`src/rtl/otter_mem_arbiter.sv`:
```
// otter_mem_arbiter
//
// Shares one variable-latency memory port between the OTTER instruction-fetch
// requester (IF_*) and the data-memory requester (DM_*). One transaction is in
// flight at a time: the winner's attributes are registered onto M_*, the
// M_REQ/M_ACK handshake runs, and the owner's VALID pulses for one cycle while
// the FSM sits in RESP. The data side wins contested grants until STARVE_LIMIT
// consecutive contested DM grants have occurred, after which fetch wins once.
//
// Optional feature: define OTTER_ARB_TIMEOUT_EN to enable a watchdog that aborts
// a transaction after TIMEOUT_CYCLES busy cycles without M_ACK, returns a NOP
// (fetch) or zero (data), and sets the sticky ARB_ERR flag. Without the macro
// the busy states wait indefinitely and ARB_ERR is tied low.
//
// Ports:
//   CLK, RST_N                      clock (rising edge), async active-low reset
//   IF_REQ, IF_ADDR                 fetch request / word address
//   IF_RDATA, IF_VALID, IF_STALL    fetched instruction, completion pulse, stall
//   DM_REQ, DM_WE, DM_ADDR,
//   DM_WDATA, DM_BE                 data request and attributes
//   DM_RDATA, DM_VALID, DM_STALL    load data, completion pulse, stall
//   M_REQ, M_WE, M_ADDR, M_WDATA,
//   M_BE                            registered memory request
//   M_ACK, M_RDATA                  memory completion and read data
//   ARB_ERR                         sticky watchdog timeout flag
module otter_mem_arbiter #(
    parameter int unsigned STARVE_LIMIT   = 4,
    parameter int unsigned TIMEOUT_CYCLES = 255
) (
    input  logic        CLK,
    input  logic        RST_N,

    input  logic        IF_REQ,
    input  logic [31:0] IF_ADDR,
    output logic [31:0] IF_RDATA,
    output logic        IF_VALID,
    output logic        IF_STALL,

    input  logic        DM_REQ,
    input  logic        DM_WE,
    input  logic [31:0] DM_ADDR,
    input  logic [31:0] DM_WDATA,
    input  logic [3:0]  DM_BE,
    output logic [31:0] DM_RDATA,
    output logic        DM_VALID,
    output logic        DM_STALL,

    output logic        M_REQ,
    output logic        M_WE,
    output logic [31:0] M_ADDR,
    output logic [31:0] M_WDATA,
    output logic [3:0]  M_BE,
    input  logic        M_ACK,
    input  logic [31:0] M_RDATA,

    output logic        ARB_ERR
);

    typedef enum logic [1:0] {
        StIdle,
        StIfBusy,
        StDmBusy,
        StResp
    } state_e;

    localparam logic [3:0] StarveMax = 4'(STARVE_LIMIT);

    state_e     state_q;
    logic [3:0] streak_q;  // consecutive contested DM grants
    logic       grant_dm;

`ifdef OTTER_ARB_TIMEOUT_EN
    localparam int unsigned WdW = ($clog2(TIMEOUT_CYCLES + 1) > 8) ?
                                  $clog2(TIMEOUT_CYCLES + 1) : 8;
    localparam logic [WdW-1:0] WdLast = WdW'(TIMEOUT_CYCLES - 1);

    logic [WdW-1:0] wd_q;
    logic           arb_err_q;

    assign ARB_ERR = arb_err_q;
`else
    logic unused_timeout;

    assign unused_timeout = ^TIMEOUT_CYCLES;
    assign ARB_ERR        = 1'b0;
`endif

    // Data wins unless fetch is also waiting and has been passed over too often.
    assign grant_dm = DM_REQ && (!IF_REQ || (streak_q != StarveMax));

    assign IF_STALL = IF_REQ & ~IF_VALID;
    assign DM_STALL = DM_REQ & ~DM_VALID;

    always_ff @(posedge CLK or negedge RST_N) begin
        if (!RST_N) begin
            state_q   <= StIdle;
            streak_q  <= '0;
            M_REQ     <= 1'b0;
            M_WE      <= 1'b0;
            M_ADDR    <= '0;
            M_WDATA   <= '0;
            M_BE      <= '0;
            IF_RDATA  <= '0;
            DM_RDATA  <= '0;
            IF_VALID  <= 1'b0;
            DM_VALID  <= 1'b0;
`ifdef OTTER_ARB_TIMEOUT_EN
            wd_q      <= '0;
            arb_err_q <= 1'b0;
`endif
        end else begin
            IF_VALID <= 1'b0;
            DM_VALID <= 1'b0;

            unique case (state_q)
                StIdle: begin
`ifdef OTTER_ARB_TIMEOUT_EN
                    wd_q <= '0;
`endif
                    if (grant_dm) begin
                        M_REQ   <= 1'b1;
                        M_WE    <= DM_WE;
                        M_ADDR  <= DM_ADDR;
                        M_WDATA <= DM_WDATA;
                        M_BE    <= DM_BE;
                        state_q <= StDmBusy;
                        // Only contested grants count toward starvation.
                        if (IF_REQ && (streak_q != StarveMax)) begin
                            streak_q <= streak_q + 4'd1;
                        end
                    end else if (IF_REQ) begin
                        M_REQ    <= 1'b1;
                        M_WE     <= 1'b0;
                        M_ADDR   <= IF_ADDR;
                        M_WDATA  <= '0;
                        M_BE     <= 4'hF;
                        streak_q <= '0;
                        state_q  <= StIfBusy;
                    end
                end

                StIfBusy, StDmBusy: begin
                    if (M_ACK) begin
                        M_REQ   <= 1'b0;
                        state_q <= StResp;
                        if (state_q == StIfBusy) begin
                            IF_RDATA <= M_RDATA;
                            IF_VALID <= 1'b1;
                        end else begin
                            // Stores keep the last load value.
                            if (!M_WE) begin
                                DM_RDATA <= M_RDATA;
                            end
                            DM_VALID <= 1'b1;
                        end
                    end
`ifdef OTTER_ARB_TIMEOUT_EN
                    else if (wd_q == WdLast) begin
                        // Abort: complete the owner with a harmless value.
                        M_REQ     <= 1'b0;
                        state_q   <= StResp;
                        arb_err_q <= 1'b1;
                        if (state_q == StIfBusy) begin
                            IF_RDATA <= 32'h0000_0013;
                            IF_VALID <= 1'b1;
                        end else begin
                            DM_RDATA <= 32'h0000_0000;
                            DM_VALID <= 1'b1;
                        end
                    end else begin
                        wd_q <= wd_q + 1'b1;
                    end
`endif
                end

                // VALID is high during this cycle; no arbitration here.
                StResp: begin
                    state_q <= StIdle;
                end

                default: begin
                    state_q <= StIdle;
                end
            endcase
        end
    end

endmodule
```
`config.mk`:
```
export PLATFORM = asap7
export DESIGN_NAME = otter_mem_arbiter
export DESIGN_NICKNAME = d
export VERILOG_FILES = /design/src/rtl/otter_mem_arbiter.sv
export SDC_FILE = /design/constraint.sdc
export NUM_CORES = 1
export LEC_CHECK = 0
export BUFFER_PORTS_ARGS = -buffer_cell BUFx4_ASAP7_75t_R
export CORE_ASPECT_RATIO = 1.25
export CORE_MARGIN = 1
export CORE_UTILIZATION = 40
export CORNER = TC
export DETAILED_ROUTE_END_ITERATION = 8
export MAX_ROUTING_LAYER = M5
export PLACE_DENSITY = 0.69
export SETUP_SLACK_MARGIN = 40.0
export SLEW_MARGIN = 0
export SYNTH_ARGS = -nofsm -noshare
export SYNTH_HDL_FRONTEND = slang
export SYNTH_SLANG_ARGS = --single-unit
```
`constraint.sdc`:
```
# times in ps, capacitances in fF
create_clock -name CLK -period 290 [get_ports CLK]
set_input_delay 43.5 -clock CLK [delete_from_list [all_inputs] [get_ports CLK]]
set_output_delay 43.5 -clock CLK [all_outputs]
set_load 5 [all_outputs]
```
After elaboration in Yosys (flattened, before gate mapping)

Cells that the tools add are included.

Eq/ne operators: 7
Reductions and logical operators: 14
Muxes and demuxes: 25
Shift operators: 0
$lt $le $gt $ge: 0
$mul: 0
Div/mod/pow operators: 0
Add/subtract/negate cells: 1
Bitwise logic cells: 6

Operator list:

| cell                                                  | count |
|---|---|
| 2-to-1 mux 32 bit                                     | 4 |
| 2-to-1 mux 4 bit                                      | 5 |
| 2-to-1 mux 1 bit                                      | 11 |
| AND reduction 3 bit                                   | 3 |
| 2-to-1 mux 2 bit                                      | 3 |
| one-hot mux 2 bit (3 select lines)                    | 1 |
| adder 4 x 1 -> 4 bit, second input constant           | 1 |
| == test 2 bit, second input constant                  | 2 |
| inequality test 4 x 3 -> 1 bit, second input constant | 1 |
| inverter 1 bit                                        | 4 |
| AND reduction 2 bit                                   | 2 |
| AND reduction 4 bit                                   | 1 |
| nonzero test 2 bit                                    | 2 |
| inequality test 3 bit, second input constant          | 1 |
| AND 1 bit                                             | 2 |
| == test 2 x 1 -> 1 bit, second input constant         | 1 |
| logical AND 1 bit                                     | 2 |
| logical NOT 2 bit                                     | 1 |
| inequality test 2 x 1 -> 1 bit, second input constant | 1 |
| inequality test 2 bit, second input constant          | 1 |
| one-hot mux 1 bit (2 select lines)                    | 1 |
| OR reduction 2 bit                                    | 1 |
| logical NOT 1 bit                                     | 1 |
| logical OR 1 bit                                      | 1 |

Flip-flop bits (word level): 142
Memories: 0
RAM bits: 0
ROM bits: 0
Bits of input ports: 138
Output and inout bits: 139
Bits in latches: 0
Word-level logic and storage cells: 64

Depth between registers and ports, before layout

Gate-level depths: netlist of the first run.

Depth in word-level cells: 5
Gate-level depth with buffers: 7

Worst setup path after synthesis of the first run

OpenSTA, ideal clock, no wires.

Kind: register -> register
Start point: register state_q[0]
End point: register M_ADDR[10]
Stages on the path, launching flop included: 8
Period minus slack after synthesis: 235.9 ps
Buffers on the path: 4
Slack: 54.1 ps
Arrival: 215.4 ps
Cells stage by stage: DFFASRHQNx1 > BUFx6f > OA211x2 > BUFx6f > BUFx12f > BUFx12f > NOR2x1 > AO221x2

Word-level cells in the longest chain between the ends: 2

RTL lines:

| what                                 | RTL line | RTL |
|---|---|---|
| from (decl)                          | 68       | `state_e state_q;` |
| from (signal assigned)               | 96       | `state_q <= StIdle;` |
| from (signal assigned)               | 126      | `state_q <= StDmBusy;` |
| from (signal assigned)               | 138      | `state_q <= StIfBusy;` |
| logical NOT 2 bit                    | 115      | `unique case (state_q)` |
| AND reduction 2 bit (no source line) | -        |  |
| to (signal assigned)                 | 100      | `M_ADDR <= '0;` |
| to (signal assigned)                 | 123      | `M_ADDR <= DM_ADDR;` |
| to (signal assigned)                 | 134      | `M_ADDR <= IF_ADDR;` |
| to (decl)                            | 50       | `output logic [31:0] M_ADDR,` |

No other way between the ends.
A chain may end at the register's enable or synchronous reset.

Final worst setup path of the first run

Start point: register state_q[0]
End point: register M_WDATA[26]

Word-level cells in the longest chain between the ends: 2

RTL lines:

| what                                 | RTL line | RTL |
|---|---|---|
| logical NOT 2 bit                    | 115      |  |
| AND reduction 2 bit (no source line) | -        |  |
| to (signal assigned)                 | 101      | `M_WDATA <= '0;` |
| to (signal assigned)                 | 124      | `M_WDATA <= DM_WDATA;` |
| to (signal assigned)                 | 135      | `M_WDATA <= '0;` |
| to (decl)                            | 51       | `output logic [31:0] M_WDATA,` |

No other way between the ends.

==> results of run 1 <==
==> layout make-up <==
type	instances	area, µm²
Fill cell	1430	114
Sequential cell	142	53.8
Multi-Input combinational cell	399	41.0
Timing Repair Buffer	358	35.5
Inverter	150	6.62
Tie cell	143	6.25
Tap cell	134	3.91
Clock buffer	19	3.51
Clock inverter	12	1.11
==> cell usage in the layout, fill, tap and decap left out, types with 2 or more instances in the layout <==
master,count
NOR2x1,35
BUFx4,273
OR4x1,2
TIEHIx1,142
OR3x1,4
AND4x1,65
BUFx10,20
INVx1,147
AND2x4,2
AO21x1,67
AO32x1,66
AO221x2,20
BUFx2,50
INVx3,4
AND2x2,43
AO221x1,14
DFFASRHQNx1,142
INVx2,2
BUFx6f,3
INVx6,3
BUFx3,23
AND3x1,67
BUFx4f,8
INVx4,5
NAND2x1,2
AOI22x1,4
==> path summary, 6_finish.rpt <==
kind	slack [ps]	from	end
min in group asynchronous	6	RST_N	M_ADDR[13]
min reg2reg	57	M_BE[2]	M_BE[2]
max reg2reg	25	state_q[0]	M_WDATA[26]
min	6	DM_ADDR[8]	M_ADDR[8]
max in group asynchronous	213	RST_N	IF_RDATA[22]
max	25	state_q[0]	M_WDATA[26]
==> worst max-delay path, delay by kind of cell (launching register included) <==
kind	cells	cell delay [ps]
and+or+nand+nor	1	38
AOI/OAI and AO/OA	2	88
DFF	1	74
buffers and inverters	1	33
==> registers in the layout (all words and copies together), names as in the netlist <==
signal    count
M_WDATA      32
IF_RDATA     32
M_BE          4
M_WE          1
streak_q      4
IF_VALID      1
M_REQ         1
DM_VALID      1
M_ADDR       32
state_q       2
DM_RDATA     32
==> metrics by stage <==
| stage | cell area (µm²) | utilization |
|---|---|---|
| 2_1_floorplan | 115 | - |
| 3_3_place_gp | 142 | 0.536 |
| 3_5_place_dp | 142 | 0.536 |
| 4_1_cts | 150 | 0.566 |
| 5_1_grt | 152 | 0.571 |
| 6_report | 152 | 0.571 |
==> power by group through the flow <==
stage	logic (µW)	registers (µW)	clock network, µW
after floorplan	1470	1000	0
after global routing	2120	1010	543
after CTS	2010	1010	525
final	2030	1000	518
after global placement	1970	1010	0
after detailed placement	1990	1020	0
==> kinds of logic after synthesis <==
group | synth area share
and+or+nand+nor | 0.187
other | 0.000804
buffers and inverters | 0.128
DFF | 0.495
AOI/OAI and AO/OA | 0.189
==> layer usage <==
layer  vias to the layer above  share of wire
M7                           -              0
M2                        4994           0.36
M1                        3422              -
M6                           0              0
M3                         767           0.46
M5                           0          0.050
M4                         141           0.13
==> timing repair <==
item / CTS / global route
endpoints found under the hold margin: 97 / 5
pin swaps: 1 / 4
setup endpoints to repair: 60 / 126
setup buffers: 0 / 8
gates resized for setup: 5 / 13
hold buffers: 43 / 5
==> metrics.csv, run 1 <==
metric,value,unit
status,completed,
clock share of power,0.146,
Die Wd,16.8,µm
M4 WL,395,µm
Power Total,3560,µW
top-count cell post-synth,INVx1,
clk slew on worst S/H paths,15,ps
io pins,277,
initial DRC count,272,
worst vdd ir,7.60,mV
row cnt,67,
CTS buffer count,17,
placed instance count,1270,
Max H-tree Level,4,
Area contributors post-synth,"DFFASRHQNx1 (49%), AO32x1 (7.1%), AND4x1 (6.1%), INVx1 (6.0%), AND3x1 (5.4%)",
post-layout minimum cycle time,265,ps
most instantiated cells after synthesis,"INVx1 (148), DFFASRHQNx1 (142), AND3x1 (67), AO21x1 (67), AO32x1 (66)",
Synth Flop Type,DFFASRHQNx1,
Final #Nets,1349,
Flop pwr share,0.282,
Post-Syn Area,109,µm²
LEAKAGE,0.111,µW
share of post-route cells with drive strength above 1,0.378,
clk buf depth,2,
Port Buffers,275,
Cell Pwr Density,23400,mW/mm²
first-pass GRT wire length,4530,µm
Critical-path top delay cell,DFFASRHQNx1,
kind of critical path,flip-flop to flip-flop,
"FF+latch count, synth",142,
Unique masters post-synth,30,
GRT M2 Usage,0.238,
"Area growth, synth to finish",39.5,%
cell internal pwr,2050,µW
Post-route DRC,0,
DP Wirelength,2060,µm
Clock Skew,4.92,ps
Non-Filler Instances,1357,
fin crit share,0.913,
Mapped Avg Cell Area,0.141,µm²
WHS,5.53,ps
clock sinks,142,
Psw,1510,µW
gr ovfl total,0,
die area,342,µm²
post-synthesis cell count,773,
Total GRT Usage,0.136,
final worst setup slack,25.1,ps
wire length per cell,2.20,µm
Max stage delay on crit path,74,ps
TritonCTS clock tree,built,
Hold Crit Depth,3,
Slew Limit Headroom,0.477,
CTS root buf,BUFx4,
share of flip-flops with an asynchronous set or reset,1.00,
Core Footprint,266,µm²
Post-Route WL,2990,µm
diodes inserted,0,
DR WL M3,1370,µm
"Arr. time, crit path",341,ps
"Slew Viols, Final",0,
combinational share of power,0.572,
pre-CTS setup slack,35.2,ps
sequential share of the synthesized area,0.495,
Yosys warning count,1,
worst-path cell chain,OA211x2 > BUFx10 > AND2x2 > AO32x1,
drt via density,6.87,
critical path peak fanout,44,
max frequency,3770,MHz
setup violators final,0,
"Hold Vio Cnt, Final",0,
number of global-route vias before repair,8487,
GR Util M4,0.0485,
routability cong.,0.602,
worst skew pair latency,84,ps
Hold WC Path Type,primary input to flip-flop,
cell taking the most area after synthesis,DFFASRHQNx1,
Worst Tran Pin Value,167,ps
Worst Reg2Reg Path Length in Cells,4,
Initial Util,0.409,
routed vias,9324,
Switching Fraction,0.423,
RSZ-0062 raised after global routing,yes,
Die H,20.4,µm
critical path required time,366,ps
Antenna Nets Post-Route,0,
post-route M2 wirelength,1070,µm
max cap viols,0,
setup TNS,0,ps
Pre-antenna DRT Iters,4,
Worst setup EP type,flip-flop,
post-synth top area share,0.495,
largest net degree at the start of global routing,68,
CP startpoint kind,flip-flop,
GRT busiest layer,M2,
M3 usage in global routing,0.193,
(Power assumes the default switching activity.)
==> inputs of run 2 (changes only) <==
Settings changed: BUFFER_PORTS_ARGS -buffer_cell BUFx4_ASAP7_75t_R to not set, CTS_CLUSTER_SIZE set to 25, DONT_BUFFER_PORTS set to 1, PLACE_DENSITY 0.69 to 0.6.
==> run 2 against run 1 <==
  * Die area is the same
  * Combinational power shrank 16%
  * Final area shrank 6.3%
  * Count of clock-buffer cells in the layout is the same
  * Worst hold slack gained 0.44 ps
  * Clock power grew 3%
  * Via count grew 1.5%
  * Sequential power is essentially flat
  * Flip-flop and latch count is the same
  * Power shrank 8.5%
  * Setup slack gained 11 ps
  * Critical path type unchanged
==> metrics.csv, run 2 (synthesis results as in run 1) <==
metric,value,unit
Total GRT Usage,0.132,
post-layout minimum cycle time,254,ps
routed vias,9464,
fin crit share,0.876,
largest net degree at the start of global routing,143,
Max H-tree Level,4,
"Area growth, synth to finish",30.7,%
status,completed,
Hold Crit Depth,3,
initial DRC count,296,
Port Buffers,0,
Post-route DRC,0,
gr ovfl total,0,
Worst Reg2Reg Path Length in Cells,5,
Hold Path End,M_ADDR[16],
clock sinks,142,
wire length per cell,2.39,µm
Cell Pwr Density,22900,mW/mm²
Slew Limit Headroom,0.182,
"commonest non-fill, non-tap cells in the layout","BUFx2 (282), INVx1 (148), DFFASRHQNx1 (142), TIEHIx1 (142)",
die area,342,µm²
LEAKAGE,0.0959,µW
fillers,1328,
clk buf depth,2,
DP Wirelength,1830,µm
critical path peak fanout,12,
Post-Route WL,3150,µm
"commonest non-fill, non-tap cell in the layout",BUFx2,
max frequency,3940,MHz
Initial Util,0.409,
drt via density,7.17,
CTS root buf,BUFx4,
worst skew pair latency,84,ps
worst vdd ir,6.24,mV
DP Area,114,µm²
critical path required time,366,ps
max cap viols,0,
CP startpoint kind,flip-flop,
kind of critical path,flip-flop to flip-flop,
Worst setup EP type,flip-flop,
Pre-antenna DRT Iters,5,
first-pass GRT wire length,4400,µm
Worst Tran Pin Value,262,ps
"Arr. time, crit path",330,ps
hold path start,IF_ADDR[16],
setup TNS,0,ps
Antenna Nets Post-Route,0,
routability cong.,0.598,
Die H,20.4,µm
row cnt,67,
"setup slack, reg-to-reg",36,ps
"Hold Vio Cnt, Final",0,
Final #Nets,1313,
R2R Path End,M_ADDR[10],
Die Wd,16.8,µm
Worst R2R Start,state_q[0],
Max stage delay on crit path,78,ps
CTS buffer count,17,
Core Footprint,266,µm²
Critical-path top delay cell,DFFASRHQNx1,
number of global-route vias before repair,8109,
setup violators final,0,
Clock Skew,5.05,ps
clk slew on worst S/H paths,18,ps
Hold WC Path Type,primary input to flip-flop,
Power Total,3250,µW
share of post-route cells with drive strength above 1,0.358,
diodes inserted,0,
RSZ-0062 raised after global routing,yes,
post-route cell area,142,µm²
io pins,277,
"Slew Viols, Final",0,
TritonCTS clock tree,built,
WHS,5.97,ps
worst-path cell chain,OA211x2 > BUFx6f > BUFx16f > AND3x1 > AO221x2,
[run 2: cell count changes in the layout (fill, tap and decap cells not counted), sizes merged]
cell	before	now
OA211	1	2
INV	162	161
BUF	377	340
[run 2: final cells by class]
class | count | area [µm²] | area share
sequential | 142 | 53.8 | 0.379
inverter | 150 | 6.60 | 0.0465
timing repair buffer | 321 | 25.7 | 0.181
tie | 143 | 6.25 | 0.0440
clock inverter | 11 | 1.05 | 0.00738
tap | 134 | 3.91 | 0.0275
clock buffer | 19 | 3.75 | 0.0264
multi-input combinational | 400 | 41.1 | 0.289
[run 2: per-stage QoR]
step,utilization,instances,setup slack [ps]
after CTS,0.505,1230,41.0
after detailed placement,0.429,991,24.0
final,0.535,1320,35.9
after floorplan,-,914,54.1
after global placement,0.429,991,25.7
after global routing,0.535,1320,31.5
[run 2: how the worst max path moves through the flow]
stage               start          to  slack, ps  cells past startpoint
2_1_floorplan  state_q[0]  M_ADDR[10]         54                      7
3_3_place_gp   state_q[0]  M_ADDR[14]         26                      4
3_5_place_dp   state_q[0]   M_ADDR[9]         24                      4
4_1_cts        state_q[0]  M_ADDR[10]         41                      4
5_1_grt        state_q[0]  M_ADDR[10]         31                      5
6_report       state_q[0]  M_ADDR[10]         36                      5
[run 2: repair_timing]
item / CTS / global route
gates cloned: 0 / 5
pin swaps: 1 / 8
endpoints found under the hold margin: 283 / 137
setup buffers: 3 / 7
hold buffers: 206 / 77
endpoints found under the setup margin: 68 / 63
[run 2: power by group]
part	total, µW	internal [µW]	switching, µW
clock	536	287	248
sequential	1010	890	119
combinational	1710	599	1110
[run 2: metal layers]
layer	share of wire	GRT usage	wire, µm	up-vias
M4	0.14	0.0437	445	182
M5	0.049	0.0276	154	0
M2	0.33	0.224	1030	4951
M7	0	-	0	-
M3	0.48	0.204	1520	979
M6	0	-	0	0
M1	-	-	-	3352
[run 2: critical path, delay by kind of cell, from the launching register on]
kind	cells	cell delay [ps]
and+or+nand+nor	1	21
DFF	1	78
buffers and inverters	2	45
AOI/OAI and AO/OA	2	96
==> inputs of run 3 (changes only) <==
Settings changed: SKIP_CTS_REPAIR_TIMING set to 1.
Clock period 290 ps to 245 ps, I/O delays scaled along.
==> run 3 against run 2 <==
  * Critical path type unchanged
  * Global-route usage is 1.1 points lower
  * Via count fell by 5.9%
  * Critical endpoint unchanged
  * Largest cell class unchanged
  * Count of clock-buffer cells in the layout grew 1
  * The run now ends with negative hold slack unresolved
  * Worst hold slack lost 42 ps
==> metrics.csv, run 3 (synthesis results as in run 1) <==
metric,value,unit
CP startpoint kind,flip-flop,
"setup slack, reg-to-reg",6,ps
largest net degree at the start of global routing,143,
cell internal pwr,2350,µW
diodes inserted,0,
initial DRC count,290,
"Area growth, synth to finish",30.4,%
Clock Skew,4.92,ps
max frequency,4190,MHz
clock share of power,0.153,
die area,342,µm²
"Slew Viols, Final",0,
crit path capture,M_ADDR[10],
pre-CTS setup slack,4.61,ps
"Arr. time, crit path",303,ps
critical path required time,309,ps
Worst R2R Start,state_q[1],
status,finished with violations,
Pre-antenna DRT Iters,4,
share of post-route cells with drive strength above 1,0.384,
Final #Nets,1217,
combinational share of power,0.556,
Core Footprint,266,µm²
Cell Pwr Density,29600,mW/mm²
DP Wirelength,1840,µm
worst vdd ir,7.79,mV
Post-Route WL,3020,µm
kind of critical path,flip-flop to flip-flop,
fin util,0.534,
clk slew on worst S/H paths,18,ps
max cap viols,0,
drt via density,7.27,
CTS root buf,BUFx4,
setup TNS,0,ps
Die Wd,16.8,µm
final worst setup slack,6.23,ps
CTS buffer count,17,
Hold WC Path Type,primary input to flip-flop,
CP startpoint,state_q[1],
Flop pwr share,0.291,
setup violators final,0,
Die H,20.4,µm
RSZ-0062 raised after global routing,yes,
Worst Tran Pin Value,233,ps
Port Buffers,0,
worst skew pair latency,84,ps
Max H-tree Level,4,
Psw,1840,µW
fillers,1356,
Antenna Nets Post-Route,0,
routability cong.,0.595,
io pins,277,
row cnt,67,
post-layout minimum cycle time,239,ps
routed vias,8903,
R2R Path End,M_ADDR[10],
Initial Util,0.409,
clk buf depth,2,
Worst Reg2Reg Path Length in Cells,6,
fin crit share,0.975,
Total GRT Usage,0.122,
number of global-route vias before repair,7088,
gr ovfl total,0,
"Hold Vio Cnt, Final",72,
Slew Limit Headroom,0.271,
"commonest non-fill, non-tap cells in the layout","DFFASRHQNx1 (142), TIEHIx1 (142), BUFx2 (132)",
clock sinks,142,
Post-route DRC,0,
first-pass GRT wire length,4020,µm
failing checks,negative hold slack,
Worst setup EP type,flip-flop,
Switching Fraction,0.438,
WHS,-35.7,ps
wire length per cell,2.46,µm
TritonCTS clock tree,built,
LEAKAGE,0.103,µW
critical path peak fanout,6,
==> run 3: cell count changes in the layout (fill, tap and decap cells not counted), moves of 2 or more <==
cell / before / now
AND2x4: 1 / 26
INVx2: 1 / 88
INVx6: 4 / 1
BUFx2: 282 / 132
AND2x2: 44 / 19
BUFx10: 17 / 19
BUFx6f: 10 / 23
BUFx12f: 1 / 15
BUFx3: 19 / 48
INVx5: 1 / 3
INVx1: 148 / 61
==> run 3: critical path: stages, from the launching register on <==
cell         delay (ps)
DFFASRHQNx1          63
OA211x2              37
BUFx6f               22
BUFx6f               21
BUFx12f              17
AND3x1               25
AO221x2              29
==> run 3: layout make-up <==
type | instances | area [µm²] | area share
clock inverters | 11 | 1.22 | 0.00864
well taps | 134 | 3.91 | 0.0276
flip-flops and latches | 142 | 53.8 | 0.380
clock buffers | 20 | 3.89 | 0.0275
inverters | 150 | 7.87 | 0.0555
multi-input cells | 399 | 42.5 | 0.300
tie cells | 143 | 6.25 | 0.0441
repair buffers | 226 | 22.4 | 0.158
==> run 3: how the worst min path moves through the flow <==
stage | start | end | slack, ps | cells past startpoint
after floorplan | RST_N | DM_RDATA[0] | 16 | 0
after global placement | RST_N | IF_RDATA[14] | 18 | 0
after detailed placement | RST_N | DM_RDATA[11] | 19 | 0
after CTS | RST_N | DM_RDATA[11] | -74 | 0
after global routing | DM_REQ | M_WDATA[31] | -45 | 1
final | DM_REQ | M_WDATA[31] | -36 | 1
==> run 3: stage by stage <==
| stage | power, µW | cell area [µm²] | instances |
|---|---|---|---|
| 2_1_floorplan | 2960 | 116 | 914 |
| 3_3_place_gp | 3040 | 115 | 1000 |
| 3_5_place_dp | 3050 | 115 | 1000 |
| 4_1_cts | 3690 | 121 | 1031 |
| 5_1_grt | 4320 | 142 | 1225 |
| 6_report | 4190 | 142 | 1225 |
==> run 3: metal layers <==
layer  global-route usage  vias to the layer above  routed length (µm)  part of all wire
M1                      -                     3158                   -                 -
M2                  0.201                     4812                1060              0.35
M3                  0.169                      789                1400              0.47
M4                 0.0579                      144                 407              0.13
M5                 0.0369                        0                 141             0.047
M6                      -                        0                   0                 0
M7                      -                        -                   0                 0
==> run 3: power groups by stage <==
stage          logic [µW]  clock network, µW  registers [µW]
2_1_floorplan        1770                  0            1180
3_3_place_gp         1840                  0            1200
3_5_place_dp         1850                  0            1200
4_1_cts              1850                651            1190
5_1_grt              2420                672            1230
6_report             2330                641            1220
